[config.mk]
export PLATFORM = ihp-sg13g2
export DESIGN_NAME = trng_ctrl
export DESIGN_NICKNAME = d
export VERILOG_FILES = /design/src/rtl/trng_ctrl.sv
export SDC_FILE = /design/constraint.sdc
export NUM_CORES = 1
export LEC_CHECK = 0
export ABC_CLOCK_PERIOD_IN_PS = 1500
export BUFFER_PORTS_ARGS = -buffer_cell sg13g2_buf_2
export CORE_MARGIN = 20
export CORE_UTILIZATION = 50
export DETAILED_ROUTE_END_ITERATION = 10
export PLACE_DENSITY = 0.75
export SYNTH_ARGS = -nofsm -noshare
export SYNTH_HDL_FRONTEND = slang
export SYNTH_SLANG_ARGS = --single-unit
[constraint.sdc]
create_clock -name clock -period 1.5 [get_ports clock]
set_clock_uncertainty 0.15 [all_clocks]
set_input_delay 0.075 -clock clock [delete_from_list [all_inputs] [get_ports clock]]
set_output_delay 0.075 -clock clock [all_outputs]
set_load 0.01 [all_outputs]
[src/rtl/trng_ctrl.sv]
// Ring-oscillator TRNG controller. It warms the oscillators up, samples raw_bit
// every SAMPLE_DIV cycles into a word, and runs a repetition-count health test.
module trng_ctrl #(
    parameter int WARMUP_CYCLES = 64,
    parameter int SAMPLE_DIV    = 4,
    parameter int REP_LIMIT     = 32,
    parameter int WORD_WIDTH    = 32
) (
    input  logic                  clock,
    input  logic                  reset_n,
    input  logic                  run,
    input  logic                  raw_bit,
    input  logic                  clear_fail,
    output logic                  ro_enable,
    output logic [WORD_WIDTH-1:0] word_data,
    output logic                  word_valid,
    input  logic                  word_ready,
    output logic                  health_fail,
    output logic                  busy
);

    // Every counter is sized to hold its limit value, so no parameter value can wrap it
    localparam int WARM_W = $clog2(WARMUP_CYCLES + 1);
    localparam int DIV_W  = $clog2(SAMPLE_DIV + 1);
    localparam int BIT_W  = $clog2(WORD_WIDTH + 1);
    localparam int REP_W  = $clog2(REP_LIMIT + 1);

    typedef enum logic [2:0] {IDLE, WARMUP, COLLECT, HOLD, FAIL} state_t;

    state_t                state;
    logic [WARM_W-1:0]     warm_cnt;
    logic [DIV_W-1:0]      div_cnt;
    logic [BIT_W-1:0]      bit_cnt;
    logic [REP_W-1:0]      rep_cnt;
    logic [REP_W-1:0]      rep_next;
    logic [WORD_WIDTH-1:0] shreg;
    logic [WORD_WIDTH-1:0] shifted;
    logic                  prev_bit;
    logic                  first_smp;
    logic                  sample_tick;

    always_comb begin
        sample_tick = (div_cnt == DIV_W'(SAMPLE_DIV - 1));
        shifted     = {shreg[WORD_WIDTH-2:0], raw_bit};
        if (first_smp || (raw_bit != prev_bit))
            rep_next = REP_W'(1);
        else if (rep_cnt == REP_W'(REP_LIMIT))
            rep_next = rep_cnt;
        else
            rep_next = rep_cnt + REP_W'(1);
    end

    always_ff @(posedge clock or negedge reset_n) begin
        if (!reset_n) begin
            state       <= IDLE;
            ro_enable   <= 1'b0;
            word_valid  <= 1'b0;
            health_fail <= 1'b0;
            busy        <= 1'b0;
            word_data   <= '0;
            shreg       <= '0;
            warm_cnt    <= '0;
            div_cnt     <= '0;
            bit_cnt     <= '0;
            rep_cnt     <= '0;
            prev_bit    <= 1'b0;
            first_smp   <= 1'b1;
        end else begin
            case (state)
                IDLE: begin
                    if (run) begin
                        state     <= WARMUP;
                        ro_enable <= 1'b1;
                        busy      <= 1'b1;
                        warm_cnt  <= '0;
                    end
                end
                WARMUP: begin
                    if (!run) begin
                        state     <= IDLE;
                        ro_enable <= 1'b0;
                        busy      <= 1'b0;
                    end else if (warm_cnt == WARM_W'(WARMUP_CYCLES - 1)) begin
                        state     <= COLLECT;
                        div_cnt   <= '0;
                        bit_cnt   <= '0;
                        rep_cnt   <= '0;
                        first_smp <= 1'b1;
                    end else begin
                        warm_cnt <= warm_cnt + WARM_W'(1);
                    end
                end
                COLLECT: begin
                    if (!run) begin
                        state     <= IDLE;
                        ro_enable <= 1'b0;
                        busy      <= 1'b0;
                    end else if (sample_tick) begin
                        div_cnt   <= '0;
                        shreg     <= shifted;
                        prev_bit  <= raw_bit;
                        first_smp <= 1'b0;
                        rep_cnt   <= rep_next;
                        // A health failure wins over a word completing on the same sample
                        if (rep_next == REP_W'(REP_LIMIT)) begin
                            state       <= FAIL;
                            ro_enable   <= 1'b0;
                            busy        <= 1'b0;
                            health_fail <= 1'b1;
                        end else if (bit_cnt == BIT_W'(WORD_WIDTH - 1)) begin
                            state      <= HOLD;
                            word_data  <= shifted;
                            word_valid <= 1'b1;
                            bit_cnt    <= '0;
                        end else begin
                            bit_cnt <= bit_cnt + BIT_W'(1);
                        end
                    end else begin
                        div_cnt <= div_cnt + DIV_W'(1);
                    end
                end
                HOLD: begin
                    if (word_ready) begin
                        word_valid <= 1'b0;
                        if (run) begin
                            state   <= COLLECT;
                            div_cnt <= '0;
                            bit_cnt <= '0;
                        end else begin
                            state     <= IDLE;
                            ro_enable <= 1'b0;
                            busy      <= 1'b0;
                        end
                    end
                end
                FAIL: begin
                    if (clear_fail) begin
                        state       <= IDLE;
                        health_fail <= 1'b0;
                    end
                end
                default: begin
                    state      <= IDLE;
                    ro_enable  <= 1'b0;
                    word_valid <= 1'b0;
                    busy       <= 1'b0;
                end
            endcase
        end
    end

endmodule

After elaboration in Yosys (flattened, before gate mapping) --
Index checks and enable logic that the tools add are counted.
Cells by class: $add $sub $neg 4, equal/unequal tests 26, mux-type cells 62, bitwise gates (word level) 3, reduce and logical (&&, ||, !) cells 17
Operator list (count):
- $mux 6 | 12
- $mux 3 | 15
- $ne 2x2->1 const B | 12
- $mux 1 | 21
- $mux 7 | 3
- $reduce_and 5->1 | 4
- $pmux 6 s3 | 1
- $reduce_and 6->1 | 3
- $pmux 3 s5 | 1
- $pmux 7 s2 | 1
- $add 6x1->6 const B | 2
- $eq 6x6->1 const B | 2
- $pmux 6 s2 | 1
- $pmux 1 s5 | 2
- $eq 3x2->1 const B | 3
- $ne 3x3->1 const B | 3
- $pmux 3 s3 | 1
- $reduce_and 8->1 | 1
- $add 7x1->7 const B | 1
- $eq 7x6->1 const B | 1
- $eq 6x5->1 const B | 1
- $reduce_bool 2->1 | 3
- $ne 4x4->1 const B | 1
- $pmux 1 s2 | 2
- other kinds (13) | 15
Storage, ports and cells: flip-flop bits (word level) 94, input bits 6, output and inout port bits 36, word-level logic and storage cells 125

Logic depth before layout (Yosys ltp) --
Gate-level depths: netlist of run 1.
word-level depth 8, depth in mapped cells 8, mapped depth without buffers 6

Worst setup path before layout of run 1 --
Ideal clock, no wire load.
path kind register to register, start register state[0], end register word_data[1], library setup time 122 ps, arrival time 1179 ps, data required time 1228 ps, path slack 50 ps, cell stages (with the launch flop) 7, path buffers 1, period minus slack after synthesis 1450 ps, path through dfrbpq_1 -> nand2b_2 -> nor3_2 -> nand2_2 -> nor3_2 -> buf_8 -> mux2_1
On the way: longest elaborated chain between the ends 2
Ends and longest elaborated chain:
- start: declaration | RTL line 30 | state_t state;
- start signal: assignment | RTL line 55 | state <= IDLE;
- start signal: assignment | RTL line 72 | state <= WARMUP;
- start signal: assignment | RTL line 80 | state <= IDLE;
- $eq 3x2->1 | RTL line 69 | case (state)
- $reduce_and 5->1 (no line)
- end signal: assignment | RTL line 112 | word_data <= shifted;
- end: declaration | RTL line 15 | output logic [WORD_WIDTH-1:0] word_data,
Every way passes these cells. A chain may end at the register's enable or synchronous reset.

Worst setup path in the final report of run 1 --
start register state[0], end register warm_cnt[5]
On the way: longest elaborated chain between the ends 3, elaborated cells between the ends (all ways) 8, those cells by class eq/ne: 4; mux: 1; reduce/logical: 3
Ends and longest elaborated chain:
- $eq 3x1->1 or $logic_not 3->1 (tied branches) | RTL line 69
- $ne 2x2->1 (no line) or $reduce_bool 2->1 (tied branches)
- $reduce_and 4->1 (no line)
- end signal: assignment | RTL line 90 | warm_cnt <= warm_cnt + WARM_W'(1);
- end: declaration | RTL line 31 | logic [WARM_W-1:0] warm_cnt;
Parallel ways exist; a longest one is shown, timed or not.

==> results.cfg, run 1 <==
[status]
outcome = complete, but fails checks
violations = max-fanout violations

[cts]
clk_pin_slew_worst_paths_ps = 40
numCtsBuffers = 17
htree_levels = 4
cts_root_buf = buf_4
cts.sinks = 93
clk_latency_ps = 340
cts.path.max_buffers = 2
cts_tree = done

[cells_and_area]
n_fill_cell = 667
ff_latch_area_um2 = 4560
finalNonFillerCells = 442
final_area_um2 = 8600
diodes = 0
finish.utilization = 0.609
multi_input_area_um2 = 2610
final_cell_mix = dfrbpq_1, mux2_1, buf_2
syn_to_final_growth_pct = 17.3
drive_gt1_frac = 0.213
fin_nets = 447
final_common_cell = dfrbpq_1

[logic_synthesis]
synth_area_per_cell_um2 = 22.6
synthXorXnorAreaFrac = 0.0158
ys_seq_area_frac = 0.621
yosys-top-cells-area = dfrbpq_1, mux2_1, o21ai_1, nor2_1, nand2_1
netlist_area_um2 = 7330
syn-instance-count = 324
yosysWarnings = 1
ys_ff_latch = 93
ys.flop_type = dfrbpq_1
synth_simple_gate_area_frac = 0.109
synth_comb_area_leader = multiplexers
synth_nets = 330
synth.distinct_cells = 32
synth_compound_area_frac = 0.0631
yosys.area.top_type = dfrbpq_1
synth_top_area_share = 0.621
synthMuxAreaShare = 0.162

[grt]
overflow = 0
grt_pass1_wl_mm = 18.0
track_usage = 0.0609
antenna_found_initial = 0
first_global_vias = 2801
grt_max_degree = 17

[drt]
drc = 0
ant_nets = 0
drtPass1Iterations = 4
wl_metal3_mm = 4.97
routedWlPerCell_um = 25.6
routed_wl_mm = 11.3
metal2Wirelength_mm = 6.10
vias_per_cell = 6.15
wl_metal4_um = 260
vias = 2717
drtIter0Drc = 167

[sta]
finalSetupViolCount = 0
finalHoldViolCount = 0
setup_tns_ps = 0
tightestPinTransition_ps = 329
slew_headroom = 0.869
slew_violations = 0
min_period_ps = 1430
fin_crit_sh = 0.956
drv_fanout = 1
fmax_mhz = 698

[worst_setup_path]
critPathArrivalTime_ps = 1490
crit_path_end_kind = register
r2r_slack_ps = 70
crit_type = reg2reg
worstSetupStartpointType = register
cp.required_ps = 1560
crit_fanout = 7

[die]
die_w_um = 161
num_rows = 31
n_tap_cell = 0
initial_core_util = 0.519
ioPinCount = 42
die_y_um = 161
die_area_um2 = 26000
core_area_um2 = 14100

[run]
cap_violations = 0

[placed_design]
finalWeightedCongestion = 0.490
port_buffers = 41
placedInstanceArea_um2 = 8050
place_hpwl_mm = 8.50
dp.cells = 414

[pwr]
peakVddDrop_mv = 7.92
power_per_cell_area_nw_per_um2 = 670
leakage_nw = 402

[min_path]
hp-class = in2reg
[where the power goes]
part	internal (mW)	total, mW	switching (mW)
Clock	0.810	1.39	0.582
Combinational	0.304	0.711	0.407
Sequential	3.59	3.66	0.0727
[worst paths after layout]
path                              from           to  cells past startpoint
max                           state[0]  warm_cnt[5]                      7
max in group asynchronous      reset_n   bit_cnt[4]                      4
max reg2reg                   state[0]  warm_cnt[5]                      7
min reg2reg                warm_cnt[6]  warm_cnt[6]                      2
min in group asynchronous      reset_n    shreg[29]                      2
min                                run    first_smp                      4
[cell type report]
type,count,share of cell area
Clock buffer,17,0.0456
Multi-Input combinational cell,209,0.303
Sequential cell,93,0.530
Timing Repair Buffer,111,0.114
Inverter,9,0.00570
Clock inverter,3,0.00190
[synth_stat cells, types with 2 or more instances]
library cell,n
and4_1,2
nand4_1,4
a221oi_1,2
a22oi_1,3
inv_1,9
nor3_1,2
nor4_1,3
xnor2_1,4
a21oi_1,11
nor3_2,2
buf_1,8
nor2b_1,3
nand2b_1,3
nor2_1,24
nand3_1,10
and2_1,4
a21o_1,4
mux2_1,61
buf_8,4
or2_2,2
o21ai_1,26
dfrbpq_1,93
nand3b_1,6
xor2_1,4
mux2_2,4
nand2_1,20
[stage by stage]
stage               total power, mW  hold WS, ps  setup WS (ps)
floorplan                      4.13         4.30           49.6
global placement               4.33          105           87.7
detailed placement             4.36          111           25.3
CTS                            5.77         1.44           6.38
global route                   5.96         25.5          -16.8
finish                         5.76         19.4           66.7
[what timing repair did]
| action | in CTS | in global routing |
|---|---|---|
| setup endpoints to repair | 0 | 69 |
| endpoints found under the hold margin | 13 | 0 |
| resized for setup | 0 | 11 |
| hold buffers | 4 | 0 |
| setup buffers | 0 | 4 |
[registers in the layout, summed over array words and instances, names as in the netlist]
name and count:
ro_enable 1, word_valid 1, health_fail 1, warm_cnt 7, div_cnt 3, shreg 31, word_data 32, bit_cnt 6
busy 1, state 3, first_smp 1, rep_cnt 6
[critical path: stages (launching register included)]
cell      delay, ps
dfrbpq_1        180
buf_2           110
nor2b_1         220
nand3_1         170
nor3_2          150
nor2b_1         170
xnor2_1         110
nor2_1           40
[layer usage]
layer | track usage | share of wire
Metal2 | 0.157 | 0.54
Metal3 | 0.0946 | 0.44
Metal4 | 0 | 0.023
Metal5 | 0 | 0
[logic make-up (layout without fill, tap and decap cells)]
logic type,Yosys count,in the layout
xor+xnor,8,8
compound gates,47,47
buf+inv,22,140
flops,93,93
simple gates,89,89
mux,65,65
Note: power is estimated with default switching activity, not from simulation.
==> run 2, diff against run 1 <==
PLACE_DENSITY = 0.78   (was 0.75)
==> run 2 against run 1 <==
Effect of this change: register-to-register slack about the same; cell area decreased by 1.5%; utilization decreased by 0.93 points; fmax increased by 0.52%; the run still ends with max-fanout violations unresolved; power decreased by 0.83%; sequential cell count unchanged; cell count decreased by 3.8%.
==> results.cfg, run 2 (same netlist as run 1, synthesis figures left out) <==
[die]
die_w_um = 161
die_y_um = 161
core_area_um2 = 14100
die_area_um2 = 26000
initial_core_util = 0.519
ioPinCount = 42
num_rows = 31
n_tap_cell = 0

[grt]
overflow = 0
first_global_vias = 2774
grt_pass1_wl_mm = 17.5
metal4_usage = 0
track_usage = 0.0584
use_metal2 = 0.146
grt_max_degree = 17
antenna_found_initial = 0
busiest_layer = Metal2
grt_use_metal3 = 0.0936

[placed_design]
finalWeightedCongestion = 0.489
place_hpwl_mm = 8.12
port_buffers = 41
placedInstanceArea_um2 = 7860
dp_slack_ps = -27.3

[cells_and_area]
final_common_cell = dfrbpq_1
registers.top_by_ff_count = word_data
fin_nets = 430
n_fill_cell = 682
diodes = 0
largest_reg_flops = 32
finish.utilization = 0.600
largestRegisters = word_data x32, shreg x31, warm_cnt x7
final_area_um2 = 8470
multi_input_area_um2 = 2600
final_cell_mix = dfrbpq_1, mux2_1, buf_2
drive_gt1_frac = 0.216
ff_latch_area_um2 = 4560
syn_to_final_growth_pct = 15.5

[sta]
fin_crit_sh = 0.951
finalSetupViolCount = 0
slew_headroom = 0.891
slew_violations = 0
min_period_ps = 1430
fmax_mhz = 701
tightestPinTransition_ps = 273
rsz0062_at_grt = yes
drv_fanout = 1
finalHoldViolCount = 0
setup_ws_ps = 74.2
setup_tns_ps = 0

[pwr]
power_per_cell_area_nw_per_um2 = 675
peakVddDrop_mv = 8.44
switchingPower_mw = 1.05
p_seq_frac = 0.646
comb_power_share = 0.110
p_int_mw = 4.67
leakage_nw = 411
switching_share = 0.183
power.share.clock = 0.244
finalPower_mw = 5.72

[status]
outcome = complete, but fails checks
violations = max-fanout violations

[worst_setup_path]
worst-path-buf-inv = 0
cp.required_ps = 1570
slowest_delay_ps = 240
crit_path_end_kind = register
crit_fanout = 6
crit_path_cell_trace = and4_1, nand3b_1, a21o_2, nand4_1, mux2_1, a21o_1
worstSetupStartpointType = register
critPathArrivalTime_ps = 1490
critPathTopFamily = simple AND/OR/NAND/NOR gates
crit_type = reg2reg
cpMaxStageDelayCell = dfrbpq_1

[drt]
routedWlPerCell_um = 26.0
ant_nets = 0
metal2Wirelength_mm = 5.90
drtPass1Iterations = 4
wl_metal4_um = 206
wl_metal3_mm = 4.93
routed_wl_mm = 11.0
drc = 0
drtIter0Drc = 120
vias = 2695
vias_per_cell = 6.34

[cts]
clk_latency_ps = 340
cts.sinks = 93
htree_levels = 4
cts_root_buf = buf_4
cts_tree = done
cts.path.max_buffers = 2
clk_pin_slew_worst_paths_ps = 40
numCtsBuffers = 17

[min_path]
hp-class = in2reg

[run]
cap_violations = 0
-- run 2: power groups by stage --
stage               Clock [mW]  Combinational (mW)  Sequential, mW
finish                    1.40               0.628            3.69
global route              1.51               0.693            3.70
CTS                       1.43               0.604            3.69
detailed placement           0               0.592            3.72
global placement             0               0.573            3.72
floorplan                    0               0.416            3.71
-- run 2: final timing paths --
path,depth (start not counted),end,start,slack (ps)
setup / recovery,6,bit_cnt[2],rep_cnt[1],70
hold / removal,3,health_fail,clear_fail,130
min in group asynchronous,2,state[2],reset_n,210
hold reg to reg,2,bit_cnt[5],bit_cnt[5],130
max in group asynchronous,4,shreg[2],reset_n,530
setup reg to reg,6,bit_cnt[2],rep_cnt[1],70
-- run 2: layout make-up --
class,instances,area share
clock inverter,3,0.00193
sequential,93,0.538
multi-input combinational,209,0.307
clock buffer,17,0.0463
inverter,9,0.00578
timing repair buffer,94,0.101
-- run 2: stage by stage --
stage	cells	hold WS, ps
5_1_grt	425	114
3_3_place_gp	392	105
6_report	425	127
3_5_place_dp	392	100
4_1_cts	417	115
2_1_floorplan	324	4.30
-- run 2: tightest hold or removal path, delay by kind of cell --
kind	cells	cell delay (ps)
AO/OA/AOI/OAI	1	60
buffers and inverters	2	440
-- run 2: what timing repair did --
| item | in CTS | in global routing |
|---|---|---|
| hold buffers | 5 | 0 |
| endpoints found under the setup margin | 11 | 49 |
| gates cloned | 0 | 0 |
| resized for setup | 2 | 6 |
| hold endpoints to repair | 21 | 0 |
| setup buffers | 0 | 8 |
| pin swaps | 3 | 6 |
-- run 2: layer usage --
metal   vias up  share of wire
Metal3       40           0.45
Metal4        0          0.019
Metal5        -              0
Metal2     1240           0.53
Metal1     1415              -
==> run 3, diff against run 2 <==
REMOVE_ABC_BUFFERS = 1   (was not set)
==> run 3 against run 2 <==
Effect of this change: the flow still finishes with violations (max-fanout violations); power up 0.34%; critical path depth up 1; sequential cell count unchanged; via count up 2.0%.
==> results.cfg, run 3 (same netlist as run 1, synthesis figures left out) <==
[status]
outcome = complete, but fails checks
violations = max-fanout violations

[placed_design]
port_buffers = 41
dp_slack_ps = 19.9
dp.cells = 402
finalWeightedCongestion = 0.487
place_hpwl_mm = 8.25

[worst_setup_path]
worstSetupStartpointType = register
crit_path_cell_trace = and4_2, nand3b_1, buf_1, a21o_2, nand4_1, mux2_1, a21o_1
crit_path_start = rep_cnt[2]
crit_path_end_kind = register
critPathArrivalTime_ps = 1510
cpMaxStageDelayCell = and4_2
cp.required_ps = 1570
worstReg2RegStart = rep_cnt[2]
slowest_delay_ps = 220
crit_type = reg2reg
crit_fanout = 7

[cts]
cts_root_buf = buf_4
cts.sinks = 93
clk_pin_slew_worst_paths_ps = 40
numCtsBuffers = 17
cts.path.max_buffers = 2
cts_tree = done
clk_latency_ps = 330
htree_levels = 4

[sta]
setup_ws_ps = 52.2
slew_headroom = 0.869
finalHoldViolCount = 0
setup_tns_ps = 0
fin_crit_sh = 0.965
finalSetupViolCount = 0
drv_fanout = 1
tightestPinTransition_ps = 329
min_period_ps = 1450
fmax_mhz = 691
slew_violations = 0
hold_ws_ps = 133

[drt]
routed_wl_mm = 11.2
drtIter0Drc = 152
drc = 0
top_layer_used = Metal5
metal2Wirelength_mm = 6.09
wl_metal3_mm = 4.91
vias = 2749
wl_metal4_um = 216
drtPass1Iterations = 4
routedWlPerCell_um = 25.6
ant_nets = 0
vias_per_cell = 6.26

[grt]
first_global_vias = 2825
overflow = 0
antenna_found_initial = 0
track_usage = 0.0605
grt_pass1_wl_mm = 18.1
grt_max_degree = 17

[cells_and_area]
final_common_cell = dfrbpq_1
final_cell_mix = dfrbpq_1, mux2_1, buf_2
syn_to_final_growth_pct = 17.7
drive_gt1_frac = 0.212
largest_reg_flops = 32
finalNonFillerCells = 439
n_fill_cell = 674
ff_latch_area_um2 = 4560
largestRegisters = word_data x32, shreg x31, warm_cnt x7
diodes = 0
multi_input_area_um2 = 2590
fin_nets = 444
registers.top_by_ff_count = word_data

[pwr]
power_per_cell_area_nw_per_um2 = 664
p_int_mw = 4.68
comb_power_share = 0.118
peakVddDrop_mv = 8.46
p_seq_frac = 0.639
power.share.clock = 0.243
leakage_nw = 402
switching_share = 0.184
switchingPower_mw = 1.06

[die]
initial_core_util = 0.519
num_rows = 31
die_y_um = 161
die_w_um = 161
ioPinCount = 42
die_area_um2 = 26000
n_tap_cell = 0
core_area_um2 = 14100

[min_path]
hp-class = reg2reg
hold_start = bit_cnt[5]

[run]
cap_violations = 0
## run 3: changes by cell type in the layout (fill, tap and decap cells not counted), moves of 2 or more
cell / change
buf_1: +16
buf_2: -5
buf_4: -2
buf_8: +5
dfrbpq_1: -2
dfrbpq_2: +2
## run 3: worst paths after layout
| path | cells past startpoint | slack (ps) | endpoint |
|---|---|---|---|
| worst max register to register | 7 | 50 | bit_cnt[2] |
| worst min-delay path | 2 | 130 | bit_cnt[5] |
| worst min register to register | 2 | 130 | bit_cnt[5] |
| min in group asynchronous | 2 | 190 | word_data[13] |
| max in group asynchronous | 4 | 510 | state[1] |
| worst max-delay path | 7 | 50 | bit_cnt[2] |
## run 3: cell type report
class | instances | area share
Timing Repair Buffer | 108 | 0.118
Sequential cell | 93 | 0.528
Clock buffer | 17 | 0.0454
Multi-Input combinational cell | 209 | 0.301
Clock inverter | 3 | 0.00189
Inverter | 9 | 0.00568
## run 3: power groups by stage
stage	logic (mW)	registers [mW]	clock network (mW)
floorplan	0.377	3.72	0
finish	0.675	3.66	1.40
global placement	0.613	3.69	0
CTS	0.656	3.66	1.43
global route	0.755	3.67	1.53
detailed placement	0.641	3.70	0
## run 3: metal layers
metal / up-vias / global-route usage
Metal1: 1451 / -
Metal2: 1247 / 0.157
Metal3: 48 / 0.0931
Metal4: 3 / 0
Metal5: - / 0
## run 3: worst max-delay path: cells and delay by family (launching register included)
kind,cells,cell delay [ps]
AO/OA/AOI/OAI,2,280
flip-flops,1,210
multiplexers,1,170
AND/OR/NAND/NOR,3,420
buffers and inverters,1,110
## run 3: what timing repair did
action | CTS | global route
setup buffers | 0 | 12
resized for setup | 0 | 10
hold endpoints to repair | 28 | 0
hold buffers | 5 | 0
setup endpoints to repair | 0 | 55
## run 3: per-stage QoR
step           power, mW  area, µm²   util
2_1_floorplan       4.10       7170      -
3_3_place_gp        4.30       8020  0.568
3_5_place_dp        4.34       8020  0.568
4_1_cts             5.75       8510  0.602
5_1_grt             5.95       8630  0.611
6_report            5.73       8630  0.611
